==> src/rtl/cpu_dbg_pkg.sv <==
// Shared debug-dump types and defaults.
// State encoding plus register-file geometry.
package cpu_dbg_pkg;
  typedef enum logic [1:0] {
    IDLE,
    HALT,
    SEND,
    DONE
  } state_t;

  localparam int DEFAULT_END_COUNT = 25;
  localparam int REG_ADDR_W        = 5;
  localparam int DATA_W            = 32;
endpackage

==> src/rtl/reg_dump_trigger.sv <==
// Dump trigger: saturating post-reset counter OR start pulse.
// Ports: clk_i, rst_i (async low), arm_i, start_i -> trig_o.
module dump_trigger #(
  parameter int END_COUNT = 25
) (
  input  logic clk_i,
  input  logic rst_i,
  input  logic arm_i,
  input  logic start_i,
  output logic trig_o
);
  import cpu_dbg_pkg::*;

  localparam int CW =
    (END_COUNT > 0) ? $clog2(END_COUNT + 1) : 1;
  localparam logic [CW-1:0] SAT = CW'(END_COUNT);
  localparam logic [CW-1:0] LAST =
    CW'((END_COUNT > 0) ? END_COUNT - 1 : 0);
  localparam bit AUTO = (END_COUNT != 0);

  logic [CW-1:0] count_q;

  always_ff @(posedge clk_i or negedge rst_i) begin
    if (!rst_i) begin
      count_q <= '0;
    end else if (arm_i && count_q != SAT) begin
      count_q <= count_q + 1'b1;
    end
  end

  // count_q==LAST means this edge is the END_COUNT-th one
  assign trig_o = arm_i &
    (start_i | (AUTO & (count_q == LAST)));
endmodule

==> src/rtl/reg_dump_streamer.sv <==
// Halts the CPU and streams {index, value} beats of the RF.
// Ports: clk_i, rst_i, start_i, halt_o, rf_*, dump_*, done_o.
module reg_dump_streamer #(
  parameter int END_COUNT = cpu_dbg_pkg::DEFAULT_END_COUNT,
  parameter int NUM_REGS  = 13,
  parameter int DATA_W    = cpu_dbg_pkg::DATA_W,
  parameter int ADDR_W    = cpu_dbg_pkg::REG_ADDR_W
) (
  input  logic              clk_i,
  input  logic              rst_i,
  input  logic              start_i,
  output logic              halt_o,
  output logic [ADDR_W-1:0] rf_raddr_o,
  input  logic [DATA_W-1:0] rf_rdata_i,
  output logic              dump_valid_o,
  input  logic              dump_ready_i,
  output logic [ADDR_W-1:0] dump_idx_o,
  output logic [DATA_W-1:0] dump_data_o,
  output logic              done_o
);
  import cpu_dbg_pkg::*;

  localparam logic [ADDR_W-1:0] LAST =
    ADDR_W'(NUM_REGS - 1);

  state_t            state_q;
  state_t            state_d;
  logic [ADDR_W-1:0] idx_q;
  logic [ADDR_W-1:0] idx_d;
  logic [DATA_W-1:0] data_q;
  logic [DATA_W-1:0] data_d;
  logic              idle;
  logic              trig;
  logic              is_last;

  assign idle    = (state_q == IDLE);
  assign is_last = (idx_q == LAST);

  dump_trigger #(
    .END_COUNT(END_COUNT)
  ) u_trig (
    .clk_i  (clk_i),
    .rst_i  (rst_i),
    .arm_i  (idle),
    .start_i(start_i),
    .trig_o (trig)
  );

  always_ff @(posedge clk_i or negedge rst_i) begin
    if (!rst_i) begin
      state_q <= IDLE;
      idx_q   <= '0;
      data_q  <= '0;
    end else begin
      state_q <= state_d;
      idx_q   <= idx_d;
      data_q  <= data_d;
    end
  end

  always_comb begin
    state_d      = state_q;
    idx_d        = idx_q;
    data_d       = data_q;
    halt_o       = 1'b0;
    rf_raddr_o   = '0;
    dump_valid_o = 1'b0;
    done_o       = 1'b0;
    unique case (state_q)
      IDLE: begin
        if (trig) state_d = HALT;
      end
      HALT: begin
        halt_o  = 1'b1;
        state_d = SEND;
        idx_d   = '0;
        data_d  = rf_rdata_i;
      end
      SEND: begin
        halt_o       = 1'b1;
        dump_valid_o = 1'b1;
        // prefetch next register so beats go 1/cycle
        rf_raddr_o   = is_last ? '0 : idx_q + 1'b1;
        if (dump_ready_i) begin
          if (is_last) begin
            state_d = DONE;
          end else begin
            idx_d  = idx_q + 1'b1;
            data_d = rf_rdata_i;
          end
        end
      end
      DONE: begin
        halt_o = 1'b1;
        done_o = 1'b1;
      end
      default: state_d = IDLE;
    endcase
  end

  assign dump_idx_o  = idx_q;
  assign dump_data_o = data_q;
endmodule
==> config.mk <==
export PLATFORM = ihp-sg13g2
export DESIGN_NAME = reg_dump_streamer
export DESIGN_NICKNAME = d
export VERILOG_FILES = /design/src/rtl/cpu_dbg_pkg.sv /design/src/rtl/reg_dump_trigger.sv /design/src/rtl/reg_dump_streamer.sv
export SDC_FILE = /design/constraint.sdc
export NUM_CORES = 1
export LEC_CHECK = 0
export BUFFER_PORTS_ARGS = -buffer_cell sg13g2_buf_2
export CORE_ASPECT_RATIO = 0.9
export CORE_MARGIN = 20
export CORE_UTILIZATION = 55
export CTS_BUF_LIST = sg13g2_buf_8
export CTS_CLUSTER_DIAMETER = 100
export DETAILED_ROUTE_END_ITERATION = 10
export PLACE_DENSITY = 0.95
export REMOVE_ABC_BUFFERS = 1
export SYNTH_ARGS = -nofsm -noshare
export SYNTH_HDL_FRONTEND = slang
export SYNTH_SLANG_ARGS = --single-unit
==> constraint.sdc <==
create_clock -name clk_i -period 1.98 [get_ports clk_i]
set_input_delay 0.396 -clock clk_i [delete_from_list [all_inputs] [get_ports clk_i]]
set_output_delay 0.396 -clock clk_i [all_outputs]
set_load 0.05 [all_outputs]
## Word level (Yosys, flattened, before mapping)

Index checks and enable logic that the tools add are counted.

- Divide/modulo/power cells: 0
- Reductions and logical operators: 7
- Add/sub/neg operators: 2
- Multiplexer cells: 15
- Equality and inequality tests: 10
- Bitwise gates (word level): 2
- Order comparisons: 0
- Multipliers: 0
- Shift-type cells: 0

Operator list:

| cell | number |
|---|---|
| $mux W32 | 2 |
| $pmux W32 S2 | 1 |
| $mux W5 | 4 |
| $add A5 B1 Y5 const B | 2 |
| $pmux W5 S2 | 1 |
| $ne A2 B2 Y1 const B | 4 |
| $mux W2 | 3 |
| $pmux W2 S3 | 1 |
| $eq A5 B4 Y1 const B | 1 |
| $eq A5 B5 Y1 const B | 1 |
| $ne A5 B5 Y1 const B | 1 |
| $eq A2 B2 Y1 const B | 2 |
| $reduce_and A4 Y1 | 1 |
| $mux W1 | 3 |
| $reduce_and A3 Y1 | 1 |
| $reduce_bool A3 Y1 | 1 |
| $reduce_or A3 Y1 | 1 |
| $eq A2 B1 Y1 const B | 1 |
| $logic_not A2 Y1 | 1 |
| $reduce_bool A2 Y1 | 1 |
| $and A1 B1 Y1 | 1 |
| $logic_and A1 B1 Y1 | 1 |
| $or A1 B1 Y1 | 1 |

- Logic and storage cells: 40
- Flip-flop bits (word level): 44
- Bits in latches: 0
- Memories: 0
- Memory bits (read-only): 0
- Memory bits (writable): 0

## Logic depth before layout (Yosys ltp)

Gate-level depths: netlist (run 1).

- Word-level depth: 5
- Mapped depth: 7

## Cells and area by module

Synthesis (run 1) repeated with hierarchy kept, for this count alone.

- Cell total of the unflattened synthesis: 157
- Area, all modules: 3,650.5 um2

By module, submodules not included:

| module | cells each | times used | seq. area each (um2) | area each (um2) |
|---|---|---|---|---|
| reg_dump_streamer | 134 | 1 | 1,910.6 | 3,218.7 |
| dump_trigger | 23 | 1 | 244.9 | 431.8 |

## Worst setup path after synthesis (run 1)

No wires, ideal clock.

- Kind: register -> output
- Start point: reg state_q[1]
- End point: out rf_raddr_o[0]
- Slack: 354 ps
- Data arrival time: 1,230 ps
- Buffers on the path: 0
- Stages on the path, launching flop included: 5
- Cell sequence: dfrbpq_1 -> inv_1 -> nor2_1 -> nand2_1 -> nor2_1

- Cells in the longest elaborated chain, start to end: 2

Ends and longest elaborated chain:

| item | line | text |
|---|---|---|
| start: declaration | reg_dump_streamer.sv:26 | `state_t state_q;` |
| start signal: assignment | reg_dump_streamer.sv:55 | `state_q <= state_d;` |
| $eq A2 B2 Y1 | reg_dump_streamer.sv:69 | `unique case (state_q)` |
| $mux W5 | reg_dump_streamer.sv:69 |  |
| end: declaration | reg_dump_streamer.sv:13 | `output logic [ADDR_W-1:0] rf_raddr_o,` |

Every way passes these cells.

## Worst setup path in the final report (run 1)

- Start point: reg idx_q[0] (netlist: dump_idx_o[0])
- End point: out rf_raddr_o[3]

- Cells in the longest elaborated chain, start to end: 3
- Elaborated cells between the ends (all ways): 4
- Those cells by class: 1 x add/sub; 1 x eq/ne; 2 x mux

Ends and longest elaborated chain:

| item | line | text |
|---|---|---|
| start: declaration | reg_dump_streamer.sv:28 | `logic [ADDR_W-1:0] idx_q;` |
| start signal: assignment | reg_dump_streamer.sv:56 | `idx_q <= idx_d;` |
| $add A5 B1 Y5 or $eq A5 B4 Y1 (tied branches) | reg_dump_streamer.sv:83, reg_dump_streamer.sv:37 |  |
| $mux W5 (*) | reg_dump_streamer.sv:83 | `rf_raddr_o = is_last ? '0 : idx_q + 1'b1;` |
| $mux W5 (*) | reg_dump_streamer.sv:69 |  |

Every way passes the cells marked *; elsewhere a longest branch is shown, timed or not.

==> results of run 1 <==
[state kept, by name, indices dropped and copies added, names as in the netlist]
signal,cells
dump_data_o,32
dump_idx_o,5
u_trig.count_q,5
state_q,2
[layout make-up]
type                    count  area (um2)
clock buffers               9         212
repair buffers             96         842
inverters                   8        43.5
clock inverters             4        21.8
multi-input cells          98        1220
fillers                   249        1570
flip-flops and latches     44        2160
[critical path, delay by kind of cell (launching register included)]
| kind | cells | cell delay [ns] |
|---|---|---|
| xor+xnor | 1 | 0.11 |
| buf+inv | 2 | 0.34 |
| simple gates | 3 | 0.43 |
| flops | 1 | 0.22 |
[through the flow]
step / utilization / setup TNS [ns]
floorplan: - / -9.03
global placement: 0.702 / 0
detailed placement: 0.702 / 0
CTS: 0.741 / 0
global route: 0.741 / 0
finish: 0.741 / 0
[layer usage]
metal | GRT usage | up-vias | part of all wire | routed length (um)
Metal5 | 0 | - | 0 | 0
Metal4 | 0 | 0 | 0.027 | 210
Metal3 | 0.0875 | 43 | 0.34 | 2670
Metal2 | 0.231 | 706 | 0.63 | 4970
Metal1 | - | 784 | - | -
[cell usage in the layout (no fill, tap or decap), types with 2 or more instances in the layout]
| master | count |
|---|---|
| buf_2 | 80 |
| dfrbpq_1 | 44 |
| mux2_1 | 32 |
| buf_1 | 16 |
| inv_1 | 12 |
| nor2_1 | 10 |
| nand2_1 | 9 |
| buf_8 | 9 |
| xnor2_1 | 7 |
| nand3_1 | 6 |
| o21ai_1 | 6 |
| a22oi_1 | 5 |
| nor3_1 | 4 |
| nand4_1 | 4 |
| nand2b_1 | 4 |
| and2_1 | 3 |
| a21oi_1 | 2 |
[cells in the mapped netlist]
cell type	instances	area, um2
dfrbpq_1	44	2160
mux2_1	32	581
nor2_1	10	72.6
nand2_1	9	65.3
inv_1	8	43.5
xnor2_1	7	102
nand3_1	6	54.4
o21ai_1	6	54.4
a22oi_1	5	54.2
buf_8	4	94.3
nand2b_1	4	36.3
nand4_1	4	43.5
nor3_1	4	36.3
and2_1	3	27.2
buf_1	3	21.8
a21oi_1	2	18.1
buf_4	2	29.0
a21o_1	1	12.7
and4_1	1	14.5
buf_2	1	9.07
nand3b_1	1	12.7
nor2_2	1	10.9
nor2b_2	1	12.7
nor4_1	1	10.9
[power groups by stage]
stage          logic, mW  registers, mW  clock network (mW)
4_1_cts             1.69           1.89               0.565
2_1_floorplan      0.583           2.48                   0
6_report            1.67           1.89               0.558
3_5_place_dp        1.68           1.89                   0
3_3_place_gp        1.64           1.88                   0
5_1_grt             1.76           1.92               0.600
[worst paths after layout]
check | slack (ns) | cells after the start | from | to
max | 0.31 | 6 | dump_idx_o[0] | rf_raddr_o[3]
min | 0.29 | 1 | u_trig.count_q[4] | u_trig.count_q[4]
max reg2reg | 0.53 | 6 | dump_idx_o[0] | dump_data_o[24]
min reg2reg | 0.29 | 1 | u_trig.count_q[4] | u_trig.count_q[4]
max in group asynchronous | 0.96 | 3 | rst_i | dump_data_o[29]
min in group asynchronous | 0.46 | 1 | rst_i | dump_data_o[18]
[logic make-up after synthesis]
logic type	after synthesis
buf+inv	18
flops	44
mux	32
compound gates	14
simple gates	45
xor+xnor	7
==> results.json, run 1 <==
{
  "yosys_warnings": 1,
  "hold_violations": 0,
  "wirelength_mm": 7.85,
  "pin_count": 81,
  "placed_area_um2": 4260,
  "cts_tree": "built",
  "die_x_um": 125,
  "fin_skew_ns": 0.00179,
  "worstPathRequired_ns": 1.58,
  "syn_inst": 160,
  "synth_comb_area_leader": "multiplexers",
  "post-route-drc-count": 0,
  "setup_ws_ns": 0.309,
  "tapCellCount": 0,
  "p_leak_nw": 135,
  "stdcell_count": 259,
  "critPathArrivalTime_ns": 1.27,
  "design_area_um2": 4490,
  "worst_setup_path_end_kind": "primary output",
  "track_usage": 0.0750,
  "syn_area_um2": 3570,
  "core_um2": 6070,
  "fin_crit_sh": 0.844,
  "vias": 1533,
  "dpl.cell_count": 246,
  "report.final.slew_viol_count": 0,
  "worst_path_max_delay_cell": "dfrbpq_1",
  "clockBufferDepth": 2,
  "drtAntennaViolNets": 0,
  "drt_iter0_drc": 56,
  "htreeDepth": 3,
  "antenna_cells": 0,
  "max_freq_mhz": 599,
  "max_slew_margin": 0.891,
  "hpwl_mm": 6.24,
  "hold_slack_ns": 0.294,
  "area_growth_pct": 25.8,
  "synth_seq_cells": 44,
  "cts-root-buf": "buf_8",
  "drive_gt1_frac": 0.351,
  "grt_pass1_wl_mm": 11.9,
  "synth_simple_gate_area_frac": 0.111,
  "portBuffers": 80,
  "die_h_um": 116,
  "start_kind": "flip-flop",
  "grt_remaining_overflow": 0,
  "maxCapViolations": 0,
  "cp_cell_sequence": "buf_1, nand2_1, nor2_1, xnor2_1, nor2_1, buf_2",
  "grt_pass1_vias": 1564,
  "intPower_mw": 2.61,
  "fanout_violations": 0,
  "swShare": 0.366,
  "cts_made_buffers": 9,
  "power_density_nw_per_um2": 917,
  "grt_max_degree": 9,
  "post_drt_wl_per_cell_um": 30.3,
  "min_path_type": "flip-flop to flip-flop",
  "setup_viol_count_final": 0,
  "gp_congestion": 0.566,
  "clockPowerShare": 0.135,
  "finalPower_mw": 4.12,
  "synth_xor_area_frac": 0.0284,
  "seq_area_frac_synth": 0.603,
  "synth_compound_area_frac": 0.0391,
  "cpPeakStageDelay_ns": 0.22,
  "cp_max_fo": 7,
  "clk_latency_ns": 0.17,
  "period_minus_slack_ns": 1.67,
  "status": "finished, final reports clean",
  "fp.dieArea_um2": 14600,
  "post-cts-setup-buffers": 0,
  "worst_slew_pin_slew_ns": 0.274,
  "syn_avg_cell_area_um2": 22.3,
  "ir_worst_vdd_v": 0.00419,
  "viasPerCell": 5.92,
  "fin_nets": 293,
  "rsz0062_at_grt": "no",
  "start_util": 0.589,
  "p_switching_mw": 1.51,
  "worstSetupPathType": "flip-flop to primary output",
  "post_cts_resized": 0,
  "drt_first_pass_iters": 4,
  "yosysUniqueCellTypes": 24,
  "row_count": 19,
  "holdBufCountCts": 0,
  "combinationalPowerShare": 0.406,
  "worst_path_most_repeated_cell": "nor2_1",
  "clock_sinks": 44,
  "synthMuxAreaShare": 0.163,
  "antenna_found_initial": 0,
  "p_seq_frac": 0.458,
  "clk_pin_slew_ns": 0.03,
  "post-place-ws_ns": 0.409
}
(Power assumes the default switching activity.)
==> inputs of run 2 (changes only) <==
Settings changed: ABC_AREA set to 1, CORE_UTILIZATION 55 to 52, PLACE_DENSITY 0.95 to 0.92.
Clock period 1.98 ns to 1.74 ns, I/O delays scaled along.
==> results.json, run 2 <==
{
  "maxUsedRoutingLayer": "Metal4",
  "worst-path-buf-inv": 1,
  "synthTopCellsByCount": "45 x nand2_1, 44 x dfrbpq_1, 42 x inv_1",
  "clock_sinks": 44,
  "setup_viol_count_final": 0,
  "cts_made_buffers": 9,
  "seq_area_frac_synth": 0.557,
  "antenna_cells": 0,
  "core_um2": 6860,
  "critPathArrivalTime_ns": 1.05,
  "cts-root-buf": "buf_8",
  "syn_inst": 223,
  "holdPathEnd": "u_trig.count_q[4]",
  "stdcell_count": 324,
  "fin_nets": 358,
  "post-route-drc-count": 0,
  "vias": 1650,
  "wl_metal4_um": 23,
  "min_path_type": "flip-flop to flip-flop",
  "cpLargestDelayFamily": "simple AND/OR/NAND/NOR gates",
  "start_kind": "flip-flop",
  "layout_common_cells": "81 x buf_2, 46 x inv_1, 45 x nand2_1",
  "seqCellArea_um2": 2160,
  "synth_top_area_cell": "dfrbpq_1",
  "maxCapViolations": 0,
  "tns_ns": 0,
  "grt_max_degree": 9,
  "crit_start": "dump_idx_o[0]",
  "cpPeakStageDelay_ns": 0.23,
  "drtAntennaViolNets": 0,
  "syn_avg_cell_area_um2": 17.3,
  "die_x_um": 131,
  "grt_pass1_vias": 1717,
  "yosysUniqueCellTypes": 19,
  "htreeDepth": 3,
  "grt_remaining_overflow": 0,
  "finish.utilization": 0.669,
  "post_cts_resized": 0,
  "max_slew_margin": 0.914,
  "worst_path_most_repeated_cell": "nor2_1",
  "tapCellCount": 0,
  "n_fill_cell": 340,
  "dpl.cell_count": 311,
  "fin_crit_sh": 0.801,
  "drt_first_pass_iters": 4,
  "worstHoldStart": "u_trig.count_q[4]",
  "worst_path_max_delay_cell": "dfrbpq_1",
  "die_h_um": 122,
  "status": "finished, final reports clean",
  "area_growth_pct": 18.7,
  "final_common_cell": "buf_2",
  "post_drt_wl_per_cell_um": 22.6,
  "viasPerCell": 5.09,
  "placed_area_um2": 4350,
  "cp_max_fo": 5,
  "p_leak_nw": 171,
  "clk_pin_slew_ns": 0.03,
  "r2r-start": "dump_idx_o[3]",
  "portBuffers": 80,
  "reg2reg_to": "dump_data_o[21]",
  "synth_top_area_share": 0.557,
  "grt_pass1_wl_mm": 11.2,
  "clockBufferDepth": 2,
  "hold_depth": 1,
  "largest_reg_flops": 32,
  "fp.dieArea_um2": 15900,
  "wl_metal2_mm": 3.87,
  "syn_area_um2": 3870,
  "clk_latency_ns": 0.17,
  "fanout_violations": 0,
  "post-cts-setup-buffers": 0,
  "worst-r2r-setup-slack_ns": 0.54,
  "worst_setup_path_end_kind": "primary output",
  "period_minus_slack_ns": 1.39,
  "drive_gt1_frac": 0.324,
  "antenna_found_initial": 0,
  "metal3_length_mm": 3.44,
  "pin_count": 81,
  "row_count": 20,
  "worstPathRequired_ns": 1.39,
  "ir_worst_vdd_v": 0.0105,
  "power_density_nw_per_um2": 966,
  "multi_input_area_um2": 1090,
  "design_area_um2": 4590,
  "max_freq_mhz": 718,
  "synth_most_common_cell": "nand2_1",
  "drt_iter0_drc": 67,
  "cp_cell_sequence": "nand2_1, nor2_1, nor2_1, nor3_1, and2_1, buf_2",
  "reg2reg_depth": 8,
  "worstSetupPathType": "flip-flop to primary output",
  "start_util": 0.564,
  "yosys_warnings": 1,
  "fin_skew_ns": 0.00181,
  "rsz0062_at_grt": "no",
  "holdBufCountCts": 0,
  "report.final.slew_viol_count": 0,
  "cts_tree": "built",
  "synth_seq_cells": 44,
  "hpwl_mm": 6.15,
  "ys.flop_type": "dfrbpq_1",
  "yosys-top-cells-area": "dfrbpq_1 56%, buf_16 9.4%, nand2_1 8.4%",
  "track_usage": 0.0651,
  "worst_slew_pin_slew_ns": 0.216,
  "hold_violations": 0,
  "gp_congestion": 0.540,
  "wirelength_mm": 7.33
}
[run 2: cell types whose count changed in the layout (fill, tap and decap cells not counted), moves of 5 or more]
cell,change
nand2_1,+36
o21ai_1,+28
mux2_1,-32
inv_1,+34
nand2_2,+9
a22oi_1,-5
[run 2: worst max-delay path by stage]
stage                            to  slack [ns]  cells past startpoint
CTS                   rf_raddr_o[3]        0.34                      6
finish                rf_raddr_o[3]        0.35                      6
global placement    dump_data_o[21]        0.52                      9
floorplan            dump_data_o[0]        0.25                      6
global route          rf_raddr_o[3]        0.25                      6
detailed placement  dump_data_o[21]        0.47                      9
[run 2: metal layers]
metal / track usage / up-vias
Metal2: 0.163 / 725
Metal5: 0 / -
Metal4: 0 / 0
Metal1: - / 916
Metal3: 0.106 / 9
[run 2: logic make-up (layout without fill, tap and decap cells)]
kind of cell           Yosys count  count (layout)  synth area share
flip-flops                      44              44             0.557
AND/OR/NAND/NOR                 81              81             0.171
buffers and inverters           54             155             0.161
XOR/XNOR                         5               5            0.0188
AO/OA/AOI/OAI                   39              39            0.0915
[run 2: power breakdown]
part / internal [mW] / switching, mW / total (mW)
Sequential: 1.90 / 0.154 / 2.06
Clock: 0.386 / 0.246 / 0.633
Combinational: 0.477 / 1.27 / 1.74
Total: 2.77 / 1.67 / 4.43
[run 2: cell type report]
class | instances | area share
multi-input cells | 125 | 0.237
flip-flops and latches | 44 | 0.470
repair buffers | 98 | 0.189
clock inverters | 4 | 0.00474
clock buffers | 9 | 0.0463
inverters | 44 | 0.0538
[run 2: stage by stage]
| stage | hold WS (ns) | power (mW) | setup slack [ns] |
|---|---|---|---|
| 6_report | 0.284 | 4.43 | 0.347 |
| 5_1_grt | 0.298 | 4.64 | 0.251 |
| 3_5_place_dp | 0.277 | 3.83 | 0.473 |
| 2_1_floorplan | 0.260 | 3.24 | 0.255 |
| 4_1_cts | 0.287 | 4.47 | 0.341 |
| 3_3_place_gp | 0.272 | 3.78 | 0.517 |
==> inputs of run 3 (changes only) <==
Settings changed: ABC_AREA 1 to 0, CORE_UTILIZATION 52 to 51.
Clock period 1.74 ns to 1.45 ns, I/O delays scaled along.
==> results.json, run 3 (synthesis results as in run 1) <==
{
  "reg2reg_to": "dump_data_o[25]",
  "fanout_violations": 0,
  "antenna_cells": 0,
  "r2r-start": "state_q[1]",
  "drtAntennaViolNets": 0,
  "core_um2": 6640,
  "worstPathRequired_ns": 1.16,
  "worstSetupPathType": "flip-flop to primary output",
  "status": "finished, final reports clean",
  "setup_ws_ns": 0.170,
  "cts_made_buffers": 9,
  "wl_metal2_mm": 3.47,
  "wl_metal4_um": 60,
  "report.final.slew_viol_count": 0,
  "drt_iter0_drc": 75,
  "largest_reg_flops": 32,
  "row_count": 20,
  "tapCellCount": 0,
  "hpwl_mm": 5.85,
  "cpPeakStageDelay_ns": 0.27,
  "cts_tree": "built",
  "grt_remaining_overflow": 0,
  "worst_path_max_delay_cell": "dfrbpq_1",
  "reg2reg_depth": 7,
  "fin_crit_sh": 0.883,
  "maxCapViolations": 0,
  "track_usage": 0.0647,
  "cts-root-buf": "buf_8",
  "die_h_um": 119,
  "grt_pass1_vias": 1580,
  "clock_sinks": 44,
  "portBuffers": 80,
  "ir_worst_vdd_v": 0.00826,
  "drt_first_pass_iters": 4,
  "holdBufCountCts": 0,
  "grt_max_degree": 9,
  "die_x_um": 128,
  "post_drt_wl_per_cell_um": 27.4,
  "placed_area_um2": 4300,
  "worst_slew_pin_slew_ns": 0.214,
  "rsz0062_at_grt": "no",
  "htreeDepth": 3,
  "post-route-drc-count": 0,
  "fin_nets": 295,
  "min_path_type": "flip-flop to flip-flop",
  "hold_violations": 0,
  "grt_pass1_wl_mm": 10.8,
  "endpoint": "rf_raddr_o[2]",
  "crit_start": "state_q[1]",
  "layout_common_cells": "83 x buf_2, 44 x dfrbpq_1, 32 x mux2_1",
  "start_util": 0.538,
  "clockBufferDepth": 2,
  "fp.dieArea_um2": 15300,
  "max_freq_mhz": 781,
  "drive_gt1_frac": 0.375,
  "antenna_found_initial": 0,
  "max_slew_margin": 0.915,
  "tns_ns": 0,
  "wirelength_mm": 7.16,
  "cp_max_fo": 8,
  "power_density_nw_per_um2": 1240,
  "pin_count": 81,
  "viasPerCell": 5.70,
  "hold_slack_ns": 0.290,
  "gp_congestion": 0.525,
  "final_common_cell": "buf_2",
  "metal3_length_mm": 3.63,
  "area_growth_pct": 27.1,
  "start_kind": "flip-flop",
  "fin_skew_ns": 0.00105,
  "vias": 1489,
  "worst-r2r-setup-slack_ns": 0.26,
  "setup_viol_count_final": 0,
  "worst_setup_path_end_kind": "primary output",
  "p_leak_nw": 169,
  "clk_latency_ns": 0.17,
  "cp_cell_sequence": "inv_1, nor2_2, nand2_1, nor2_1, buf_2",
  "period_minus_slack_ns": 1.28,
  "post-cts-setup-buffers": 0,
  "clk_pin_slew_ns": 0.03,
  "finalPower_mw": 5.62,
  "post-place-ws_ns": 0.133,
  "design_area_um2": 4540,
  "critPathArrivalTime_ns": 0.99
}
[run 3: how the worst min path moves through the flow]
stage	from	endpoint	slack [ns]	depth (start not counted)
finish	u_trig.count_q[4]	u_trig.count_q[4]	0.29	1
global route	rf_rdata_i[3]	dump_data_o[3]	0.30	2
CTS	u_trig.count_q[4]	u_trig.count_q[4]	0.29	1
detailed placement	u_trig.count_q[4]	u_trig.count_q[4]	0.27	1
global placement	u_trig.count_q[4]	u_trig.count_q[4]	0.27	1
floorplan	u_trig.count_q[4]	u_trig.count_q[4]	0.26	1
[run 3: worst max-delay path, delay by kind of cell, from the launching register on]
family | cells | cell delay, ns
buf+inv | 2 | 0.24
simple gates | 3 | 0.31
flops | 1 | 0.27
[run 3: where the power goes]
group          switching (mW)  total (mW)  internal (mW)
Sequential              0.234        2.58           2.34
Combinational            1.50        2.29          0.782
Clock                   0.290       0.754          0.464
[run 3: metal layers]
metal,vias up,track usage,share of wire
Metal1,786,-,-
Metal2,689,0.144,0.48
Metal3,14,0.118,0.51
Metal4,0,0,0.0084
Metal5,-,0,0
[run 3: area by class of cell]
type                       count  area (um2)
clock buffer                   9         212
multi-input combinational     98        1230
inverter                       8        43.5
timing repair buffer          98         878
fill                         292        2100
clock inverter                 4        21.8
sequential                    44        2160
[run 3: metrics by stage]
stage / util / cells
4_1_cts: 0.682 / 261
2_1_floorplan: - / 150
6_report: 0.684 / 261
3_5_place_dp: 0.647 / 248
5_1_grt: 0.684 / 261
3_3_place_gp: 0.647 / 248
[run 3: repair_timing]
item	4_1_cts	5_1_grt
endpoints found under the hold margin	0	0
setup endpoints to repair	0	3
resized for setup	0	3
